## src/rtl/counter_updown_mod.sv

```systemverilog
// Modulo-MOD up/down counter with synchronous load (clamped to MOD-1),
// combinational terminal count and an optional sticky wrap flag (COUNTER_UPDOWN_OVF_STICKY_EN).
module counter_updown_mod #(
    parameter int N   = 3,
    parameter int MOD = 2**N
) (
    input  logic         clk,
    input  logic         clr_n,
    input  logic         en,
    input  logic         up,
    input  logic         load,
    input  logic [N-1:0] d,
    output logic [N-1:0] counter,
    output logic         tc,
    output logic         ovf
);

    // Modulus held one bit wider so MOD = 2**N is representable for the clamp compare.
    localparam logic [N:0]   MOD_W = (N+1)'(MOD);
    localparam logic [N-1:0] TOP   = N'(MOD - 1);

    logic [N-1:0] counter_q;
    logic [N-1:0] counter_nxt;
    logic [N-1:0] load_val;
    logic         at_top;
    logic         at_zero;

    assign at_top   = (counter_q == TOP);
    assign at_zero  = (counter_q == '0);
    assign load_val = ({1'b0, d} >= MOD_W) ? TOP : d;

    // tc is high exactly when the coming edge performs a wrap.
    assign tc = en & ~load & ((up & at_top) | (~up & at_zero));

    always_comb begin
        counter_nxt = counter_q;
        if (load) begin
            counter_nxt = load_val;
        end else if (en) begin
            if (up) begin
                counter_nxt = at_top ? '0 : counter_q + N'(1);
            end else begin
                counter_nxt = at_zero ? TOP : counter_q - N'(1);
            end
        end
    end

    always_ff @(posedge clk or negedge clr_n) begin
        if (!clr_n) begin
            counter_q <= '0;
        end else begin
            counter_q <= counter_nxt;
        end
    end

    assign counter = counter_q;

`ifdef COUNTER_UPDOWN_OVF_STICKY_EN
    logic ovf_q;

    // Set by any wrap; only reset clears it, a load leaves it alone.
    always_ff @(posedge clk or negedge clr_n) begin
        if (!clr_n) begin
            ovf_q <= 1'b0;
        end else if (tc) begin
            ovf_q <= 1'b1;
        end
    end

    assign ovf = ovf_q;
`else
    assign ovf = 1'b0;
`endif

endmodule

```

## config.mk

```make
export PLATFORM = ihp-sg13g2
export DESIGN_NAME = counter_updown_mod
export DESIGN_NICKNAME = d
export VERILOG_FILES = /design/src/rtl/counter_updown_mod.sv
export SDC_FILE = /design/constraint.sdc
export NUM_CORES = 1
export LEC_CHECK = 0
export BUFFER_PORTS_ARGS = -buffer_cell sg13g2_buf_2
export CAP_MARGIN = 5
export CORE_AREA = 25 25 88 91
export CTS_CLUSTER_SIZE = 4
export DETAILED_ROUTE_END_ITERATION = 10
export DIE_AREA = 0 0 113 116
export GPL_ROUTABILITY_DRIVEN = 0
export GPL_TIMING_DRIVEN = 0
export HOLD_SLACK_MARGIN = 0.1
export PLACE_DENSITY = 0.3
export RECOVER_POWER = 100
export SYNTH_ARGS = -nofsm -noshare
export SYNTH_HDL_FRONTEND = slang
export SYNTH_SLANG_ARGS = --single-unit
```

## constraint.sdc

```tcl
create_clock -name clk -period 1.2 [get_ports clk]
set_clock_uncertainty 0.15 [all_clocks]
set_input_delay 0.36 -clock clk [delete_from_list [all_inputs] [get_ports clk]]
set_output_delay 0.36 -clock clk [all_outputs]
set_load 0.02 [all_outputs]
```

==> results of run 1 <==
critical path, delay by kind of cell:
family                 cells  cell delay [ps]
AOI/OAI and AO/OA          1               80
and+or+nand+nor            1              200
buffers and inverters      2              150
synth_stat cells:
library cell	number
xnor2_1	3
nor3_1	1
or4_2	1
buf_1	1
mux2_1	1
dfrbpq_1	3
tielo	1
and3_1	1
nand2_1	3
nand2b_1	1
nand4_1	1
o21ai_1	3
a21oi_1	1
xor2_1	1
cells in the final DEF (no fill, tap or decap), drive strengths merged:
| cell | n |
|---|---|
| a21oi | 1 |
| and3 | 1 |
| buf | 19 |
| dfrbpq | 3 |
| inv | 1 |
| mux2 | 1 |
| nand2 | 3 |
| nand2b | 1 |
| nand4 | 1 |
| nor3 | 1 |
| o21ai | 3 |
| or4 | 1 |
| tielo | 1 |
| xnor2 | 3 |
| xor2 | 1 |
area by class of cell:
class                      instances  area (um^2)
fill                             310         3438
sequential                         3        150.6
clock inverter                     1        5.443
multi-input combinational         17        197.8
clock buffer                       3        27.22
buffer                             1        7.258
tie                                1        7.258
timing repair buffer              15        176.0
metal layers:
metal | GRT usage [%] | vias to the layer above | share of wire (%)
Metal2 | 2.813 | 83 | 50
Metal4 | 0 | 0 | 0
Metal3 | 2.156 | 0 | 50
Metal1 | - | 114 | -
Metal5 | 0 | - | 0
cell families (layout without fill, tap and decap cells):
| logic type | count (synthesis) | count (layout) | share of synthesized area, % |
|---|---|---|---|
| AOI/OAI and AO/OA | 4 | 4 | 10.26 |
| xor gates and xnor gates | 4 | 4 | 16.41 |
| buffers and inverters | 1 | 20 | 2.051 |
| DFF | 3 | 3 | 41.54 |
| muxes | 1 | 1 | 5.128 |
| other | 1 | 1 | 2.051 |
| and+or+nand+nor | 8 | 8 | 22.56 |
worst max-delay path by stage:
stage          startpoint  slack (ps)  cells past startpoint  to
2_1_floorplan          up          30                      2  tc
3_3_place_gp           up        -130                      4  tc
3_5_place_dp           up        -130                      4  tc
4_1_cts                up        -100                      4  tc
5_1_grt                up        -130                      4  tc
6_report               up        -100                      4  tc
stage by stage:
step	hold slack, ps	setup WS, ps
4_1_cts	241.2	-102.4
5_1_grt	259.1	-131.2
3_3_place_gp	272.5	-129.4
6_report	244.4	-100.0
2_1_floorplan	276.4	25.37
3_5_place_dp	265.1	-129.8
timing repair:
action | 4_1_cts | 5_1_grt
cloned | 0 | 0
hold endpoints to repair | 0 | 0
resized for setup | 4 | 1
setup buffers | 0 | 4
endpoints found under the setup margin | 1 | 1
power groups by stage:
stage	registers [W]	clock network (W)	logic, W
detailed placement	0.000168	0	0.0000671
global placement	0.000168	0	0.0000673
finish	0.000168	0.0000810	0.0000814
floorplan	0.000173	0	0.0000299
CTS	0.000168	0.0000844	0.0000747
global route	0.000170	0.0000925	0.0000898
==> results_dict.tcl, run 1 <==
set metrics [dict create \
    crit_path_start_kind "primary input" \
    slew_headroom_pct 95.28 \
    largest_register_ffs 3 \
    worstReg2RegEnd "counter[2]" \
    p_leak_nw 215.5 \
    drc 0 \
    power.density_mw_per_mm2 577.5 \
    metal3_wirelength_um 524 \
    drive_gt1_share_pct 39.02 \
    initial_core_util_pct 8.824 \
    dieHeight_um 116 \
    fin_cells 41 \
    wl_metal4_um 0 \
    post-route-min-period_ps 1300 \
    cpPeakStageDelay_ps 200 \
    intPower_w 0.0002508 \
    die-area_mm2 0.01311 \
    cts_sinks 3 \
    drv_fanout 0 \
    track_usage_pct 1.229 \
    crit_path_top_delay_cell "or4_2" \
    drt_iter0_markers 14 \
    yosys-top-cells-area "dfrbpq_1 42%, xnor2_1 12%, o21ai_1 7.7%, nand2_1 6.2%, mux2_1 5.1%" \
    vias 197 \
    worstSkewPairLatency_ps 130 \
    power_frac_clock_pct 24.5 \
    min_to "counter[1]" \
    vdd_drop_max_uv 2272 \
    placedCellCount 33 \
    cts_tree "done" \
    endpoint_kind "output port" \
    worstRegToRegCells 5 \
    grt_antenna_before_repair 0 \
    cp.required_ps 690 \
    fmax_mhz 769.2 \
    failed_checks "setup timing" \
    finalSetupViolCount 1 \
    hold_start "d[1]" \
    switchingPower_w 0.00007910 \
    outcome "complete, but fails checks" \
    final.setup.tns_ps -100.0 \
    avgSynthCellArea_um2 16.08 \
    syn-num-nets 30 \
    yosys.area.top_type "dfrbpq_1" \
    path_class "in2out" \
    period_share_pct 108.3 \
    ys_warn_count 1 \
    crit_path_cell_trace "buf_16, or4_2, a21oi_2, buf_8" \
    ys_seq_elements 3 \
    yosysUniqueCellTypes 14 \
    port_buffers 11 \
    hold_depth 3 \
    seq_area_frac_synth_pct 41.54 \
    worstReg2RegStart "counter[0]" \
    clk_pin_slew_ps 30 \
    netlist_instances 22 \
    tap_cells 0 \
    seqPwrFrac_pct 50.8 \
    overflow 0 \
    grt_pass1_vias 210 \
    core-area_mm2 0.004010 \
    place_hpwl_um 878.3 \
    switching_share_pct 23.97 \
    wl_metal2_um 524 \
    power.total_w 0.0003301 \
    slew_violations 0 \
    root_buffer "buf_2" \
    hold_violations 0 \
    critical_path_peak_fanout 5 \
    grt_max_degree 8 \
    post_drt_wl_per_cell_um 25.59 \
    fin_nets 50 \
    arrival_ps 790 \
    numCtsBuffers 3 \
    grt_pass1_wl_mm 1.526 \
    post_dp_cell_area_um2 459.0 \
    grt_setup_unrepaired "yes" \
    tightest_slew_ps 118.4 \
    vias_per_cell 4.805 \
    antenna_cells 0 \
    hp-class "in2reg" \
    fin_util_pct 14.25 \
    pin_count 13 \
    cts_buffer_depth 2 \
    max_cap_violations 0 \
    core.rowCount 17 \
    routed_wl_mm 1.049 \
    syn2layout_area_growth_pct 61.54 \
    r2r_slack_ps 250 \
    h-tree-depth 1 \
    holdBufCountCts 0 \
    worst_slack_ps -100.0 \
    antenna_left 0 \
    die_w_um 113 \
    syn-cell-area_um2 353.8 \
    fin_area_um2 571.5 \
    comb_power_share_pct 24.6 \
    drtPass1Iterations 3 \
    synth_top_area_share_pct 41.54 \
]
Power figures use the tool's default switching activity.
==> run 2, diff against run 1 <==
==> constraint.sdc (replaced) <==
create_clock -name clk -period 1.5 [get_ports clk]
set_clock_uncertainty 0.15 [all_clocks]
set_input_delay 0.45 -clock clk [delete_from_list [all_inputs] [get_ports clk]]
set_output_delay 0.45 -clock clk [all_outputs]
set_load 0.02 [all_outputs]
==> run 2 against run 1 <==
Against the previous run: the flow now finishes without violations; design area is 6.3% lower; non-clock buffer count is 4 lower; worst setup slack better by 120 ps; sequential share of layout area is 1.1 points higher; hold slack better by 22 ps; utilization is 0.91 points lower; count of clock-buffer cells in the layout stayed put; via count is 6.6% lower; cell count is 9.8% lower; critical endpoint unchanged.
==> results_dict.tcl, run 2 (same netlist as run 1, synthesis figures left out) <==
set metrics [dict create \
    initial_core_util_pct 8.824 \
    core.rowCount 17 \
    overflow 0 \
    vias_per_cell 4.973 \
    fmax_mhz 674.9 \
    fin_nets 46 \
    port_buffers 11 \
    r2r_slack_ps 540 \
    pin_count 13 \
    die_w_um 113 \
    p_leak_nw 217.6 \
    cts_buffer_depth 2 \
    fin_util_pct 13.35 \
    arrival_ps 880 \
    cts_sinks 3 \
    worstSkewPairLatency_ps 130 \
    core-area_mm2 0.004010 \
    outcome "complete, no violations" \
    cp_top_family "simple AND/OR/NAND/NOR gates" \
    layout_commonest_cell "buf_2" \
    finalSetupViolCount 0 \
    grt_setup_unrepaired "yes" \
    post_dp_cell_area_um2 453.6 \
    drc 0 \
    cp.required_ps 900 \
    tightest_slew_ps 147.6 \
    drv_fanout 0 \
    grt_antenna_before_repair 0 \
    vdd_drop_max_uv 2224 \
    h-tree-depth 1 \
    postCtsSetupRepairBufs 0 \
    path_class "in2out" \
    drtPass1Iterations 2 \
    crit_path_cell_trace "buf_16, or4_2, a21oi_2, buf_8" \
    metal3_wirelength_um 553 \
    clk_pin_slew_ps 30 \
    hold_violations 0 \
    antenna_cells 0 \
    holdBufCountCts 0 \
    worstRegToRegCells 4 \
    post-route-min-period_ps 1482 \
    tap_cells 0 \
    crit_path_top_delay_cell "or4_2" \
    crit_buf_inv 2 \
    critical_path_peak_fanout 5 \
    hold_start "counter[2]" \
    vias 184 \
    hp-class "reg2reg" \
    endpoint_kind "output port" \
    post_drt_wl_per_cell_um 26.73 \
    wl_metal4_um 0 \
    slew_violations 0 \
    period_share_pct 98.78 \
    worstReg2RegEnd "counter[2]" \
    grt_pass1_vias 224 \
    drive_gt1_share_pct 32.43 \
    cpPeakStageDelay_ps 200 \
    fin_area_um2 535.2 \
    layout_common_cells "8 x buf_2, 5 x buf_1" \
    grt_pass1_wl_mm 1.533 \
    max_cap_violations 0 \
    numCtsBuffers 3 \
    crit_path_start_kind "primary input" \
    wl_metal2_um 435 \
    drt_iter0_markers 51 \
    routed_wl_um 989 \
    final.fill_count 313 \
    die-area_mm2 0.01311 \
    track_usage_pct 1.245 \
    worstReg2RegStart "counter[0]" \
    final.setup.tns_ps 0 \
    cts_tree "done" \
    root_buffer "buf_2" \
    power.density_mw_per_mm2 476.8 \
    hold_depth 2 \
    antenna_left 0 \
    slew_headroom_pct 94.11 \
    syn2layout_area_growth_pct 51.28 \
    dieHeight_um 116 \
    min_to "counter[2]" \
    grt_max_degree 8 \
    largest_register_ffs 3 \
]
-- run 2: cell count changes in the layout (fill, tap and decap cells not counted) --
| cell | delta |
|---|---|
| buf_1 | -2 |
| buf_2 | -2 |
| dfrbpq_1 | +2 |
| dfrbpq_2 | -2 |
-- run 2: layer usage --
metal	vias to the layer above	share of wire (%)	GRT usage (%)
Metal1	106	-	-
Metal2	78	44	2.672
Metal3	0	56	2.324
Metal4	0	0	0
Metal5	-	0	0
-- run 2: final cells by class --
| cell class | count | area, um^2 | area share [%] |
|---|---|---|---|
| buffer | 1 | 7.258 | 1.356 |
| clock buffer | 3 | 27.22 | 5.085 |
| clock inverter | 1 | 5.443 | 1.017 |
| multi-input combinational | 17 | 197.8 | 36.95 |
| sequential | 3 | 147.0 | 27.46 |
| tie | 1 | 7.258 | 1.356 |
| timing repair buffer | 11 | 143.3 | 26.78 |
-- run 2: worst max path at each step --
stage	slack (ps)	depth (start not counted)	endpoint	startpoint
5_1_grt	-9	4	tc	up
2_1_floorplan	40	2	tc	up
3_3_place_gp	-70	4	tc	up
6_report	20	4	tc	up
3_5_place_dp	-70	4	tc	up
4_1_cts	10	4	tc	up
-- run 2: what timing repair did --
item	4_1_cts	5_1_grt
pin swaps	2	0
setup endpoints to repair	1	1
resized for setup	3	1
-- run 2: tightest hold or removal path, delay by kind of cell (launching register included) --
family	cells	cell delay, ps
xor+xnor	1	70
flops	1	200
mux	1	110
-- run 2: power breakdown --
part | switching, W | internal (W) | total [W]
sequential | 0.0000110 | 0.000122 | 0.000133
combinational | 0.0000265 | 0.0000302 | 0.0000567
clock | 0.0000245 | 0.0000409 | 0.0000656
total | 0.0000620 | 0.000193 | 0.000255
-- run 2: per-stage QoR --
| stage | cells | power (W) | setup slack, ps | hold WS (ps) |
|---|---|---|---|---|
| 6_report | 37 | 0.0002552 | 18.27 | 266.7 |
| 5_1_grt | 37 | 0.0002736 | -9.094 | 303.2 |
| 4_1_cts | 37 | 0.0002585 | 13.07 | 279.9 |
| 3_5_place_dp | 33 | 0.0001874 | -68.26 | 268.6 |
| 3_3_place_gp | 33 | 0.0001875 | -69.85 | 272.5 |
| 2_1_floorplan | 22 | 0.0001618 | 44.51 | 276.4 |
==> run 3, diff against run 2 <==
--- a/config.mk
+++ b/config.mk
@@ -13,7 +13,6 @@
 export DIE_AREA = 0 0 113 116
 export GPL_ROUTABILITY_DRIVEN = 0
 export GPL_TIMING_DRIVEN = 0
-export HOLD_SLACK_MARGIN = 0.1
 export PLACE_DENSITY = 0.3
 export RECOVER_POWER = 100
 export SYNTH_ARGS = -nofsm -noshare
==> constraint.sdc (replaced) <==
create_clock -name clk -period 1.5 [get_ports clk]
set_clock_uncertainty 0.15 [all_clocks]
set_input_delay 0.3 -clock clk [delete_from_list [all_inputs] [get_ports clk]]
set_output_delay 0.3 -clock clk [all_outputs]
set_load 0.02 [all_outputs]
==> run 3 against run 2 <==
Against the previous run: combinational power shrank 12%; critical path type is now reg2out; worst setup slack gained 180 ps; power shrank 2.7%; clock power is essentially flat; sequential power is essentially flat; first-iteration DRC count grew 12%; critical path depth shrank 1; maximum frequency grew 13%; sequential share of layout area grew 3.3 points.
==> results_dict.tcl, run 3 (same netlist as run 1, synthesis figures left out) <==
set metrics [dict create \
    outcome "complete, no violations" \
    largest_register_ffs 3 \
    hp-class "in2reg" \
    worstSkewPairLatency_ps 130 \
    final.setup.tns_ps 0 \
    layout_common_cells "9 x buf_2, 6 x buf_1" \
    final.fill_count 321 \
    h-tree-depth 1 \
    grt_setup_unrepaired "no" \
    cts_buffer_depth 2 \
    period_share_pct 87.08 \
    grt_pass1_wl_mm 1.569 \
    drc 0 \
    vias 184 \
    numCtsBuffers 3 \
    drtPass1Iterations 2 \
    ctsResizeCount 0 \
    comb_power_share_pct 20.0 \
    port_buffers 11 \
    tap_cells 0 \
    cts_tree "done" \
    vias_per_cell 4.973 \
    fmax_mhz 765.6 \
    critical_path_peak_fanout 7 \
    initial_core_util_pct 8.824 \
    syn2layout_area_growth_pct 34.87 \
    antenna_cells 0 \
    grt_max_degree 8 \
    finalSetupViolCount 0 \
    die_w_um 113 \
    arrival_ps 860 \
    holdBufCountCts 0 \
    crit_path_start_kind "flop" \
    power.density_mw_per_mm2 520.2 \
    switchingPower_w 0.00006120 \
    seqPwrFrac_pct 53.6 \
    fin_area_um2 477.2 \
    cp.required_ps 1050 \
    hold_depth 3 \
    root_buffer "buf_2" \
    path_class "reg2out" \
    track_usage_pct 1.268 \
    cts_sinks 3 \
    dieHeight_um 116 \
    slew_violations 0 \
    switching_share_pct 24.65 \
    vdd_drop_max_uv 2221 \
    core.rowCount 17 \
    postCtsSetupRepairBufs 0 \
    worstRegToRegCells 4 \
    slew_headroom_pct 94.26 \
    grt_pass1_vias 229 \
    tightest_slew_ps 143.9 \
    pin_count 13 \
    hold_start "d[1]" \
    worstReg2RegStart "counter[0]" \
    grt_antenna_before_repair 0 \
    post-route-min-period_ps 1306 \
    post_dp_cell_area_um2 453.6 \
    clk_pin_slew_ps 30 \
    routed_wl_um 991 \
    max_cap_violations 0 \
    post_drt_wl_per_cell_um 26.78 \
    overflow 0 \
    drt_iter0_markers 57 \
    drive_gt1_share_pct 27.03 \
    endpoint_kind "output port" \
    min_to "counter[1]" \
    fin_nets 46 \
    r2r_slack_ps 540 \
    layout_commonest_cell "buf_2" \
    core-area_mm2 0.004010 \
    hold_violations 0 \
    p_leak_nw 218.4 \
    power_frac_clock_pct 26.4 \
    worstReg2RegEnd "counter[2]" \
    antenna_left 0 \
    drv_fanout 0 \
    die-area_mm2 0.01311 \
    intPower_w 0.0001868 \
    fin_util_pct 11.90 \
]
## run 3: worst max-delay path by stage
| stage | endpoint | startpoint | depth (start not counted) |
|---|---|---|---|
| 4_1_cts | tc | counter[0] | 3 |
| 2_1_floorplan | tc | up | 2 |
| 5_1_grt | tc | counter[0] | 3 |
| 3_3_place_gp | tc | up | 4 |
| 3_5_place_dp | tc | up | 4 |
| 6_report | tc | counter[0] | 3 |
## run 3: area by class of cell
type	count	area, um^2	share of cell area (%)
flip-flops and latches	3	147.0	30.80
multi-input cells	17	192.3	40.30
repair buffers	11	90.72	19.01
clock buffers	3	27.22	5.703
plain buffers	1	7.258	1.521
tie cells	1	7.258	1.521
clock inverters	1	5.443	1.141
## run 3: power by group through the flow
stage	Sequential [W]	Combinational, W	Clock (W)
after global placement	0.000134	0.0000533	0
after global routing	0.000135	0.0000562	0.0000756
after CTS	0.000133	0.0000539	0.0000675
after detailed placement	0.000134	0.0000535	0
final	0.000133	0.0000497	0.0000656
after floorplan	0.000139	0.0000232	0
## run 3: routing by layer
| layer | wire [um] | share of wire [%] | track usage, % |
|---|---|---|---|
| Metal5 | 0 | 0 | 0 |
| Metal4 | 0 | 0 | 0 |
| Metal3 | 548 | 55 | 2.380 |
| Metal2 | 443 | 45 | 2.707 |
## run 3: worst max-delay path, cell delays in order (launching register included)
cell,delay (ps)
dfrbpq_1,240
or4_2,270
a21oi_1,80
buf_1,140
## run 3: metrics by stage
stage                     power [W]  hold slack [ps]  setup slack (ps)  std cells
final                     0.0002482            182.6             193.8         37
after global routing      0.0002666            188.0             112.3         37
after CTS                 0.0002546            179.2             211.4         37
after detailed placement  0.0001874            268.6             231.7         33
after global placement    0.0001875            272.5             230.2         33
after floorplan           0.0001618            230.9             344.5         22
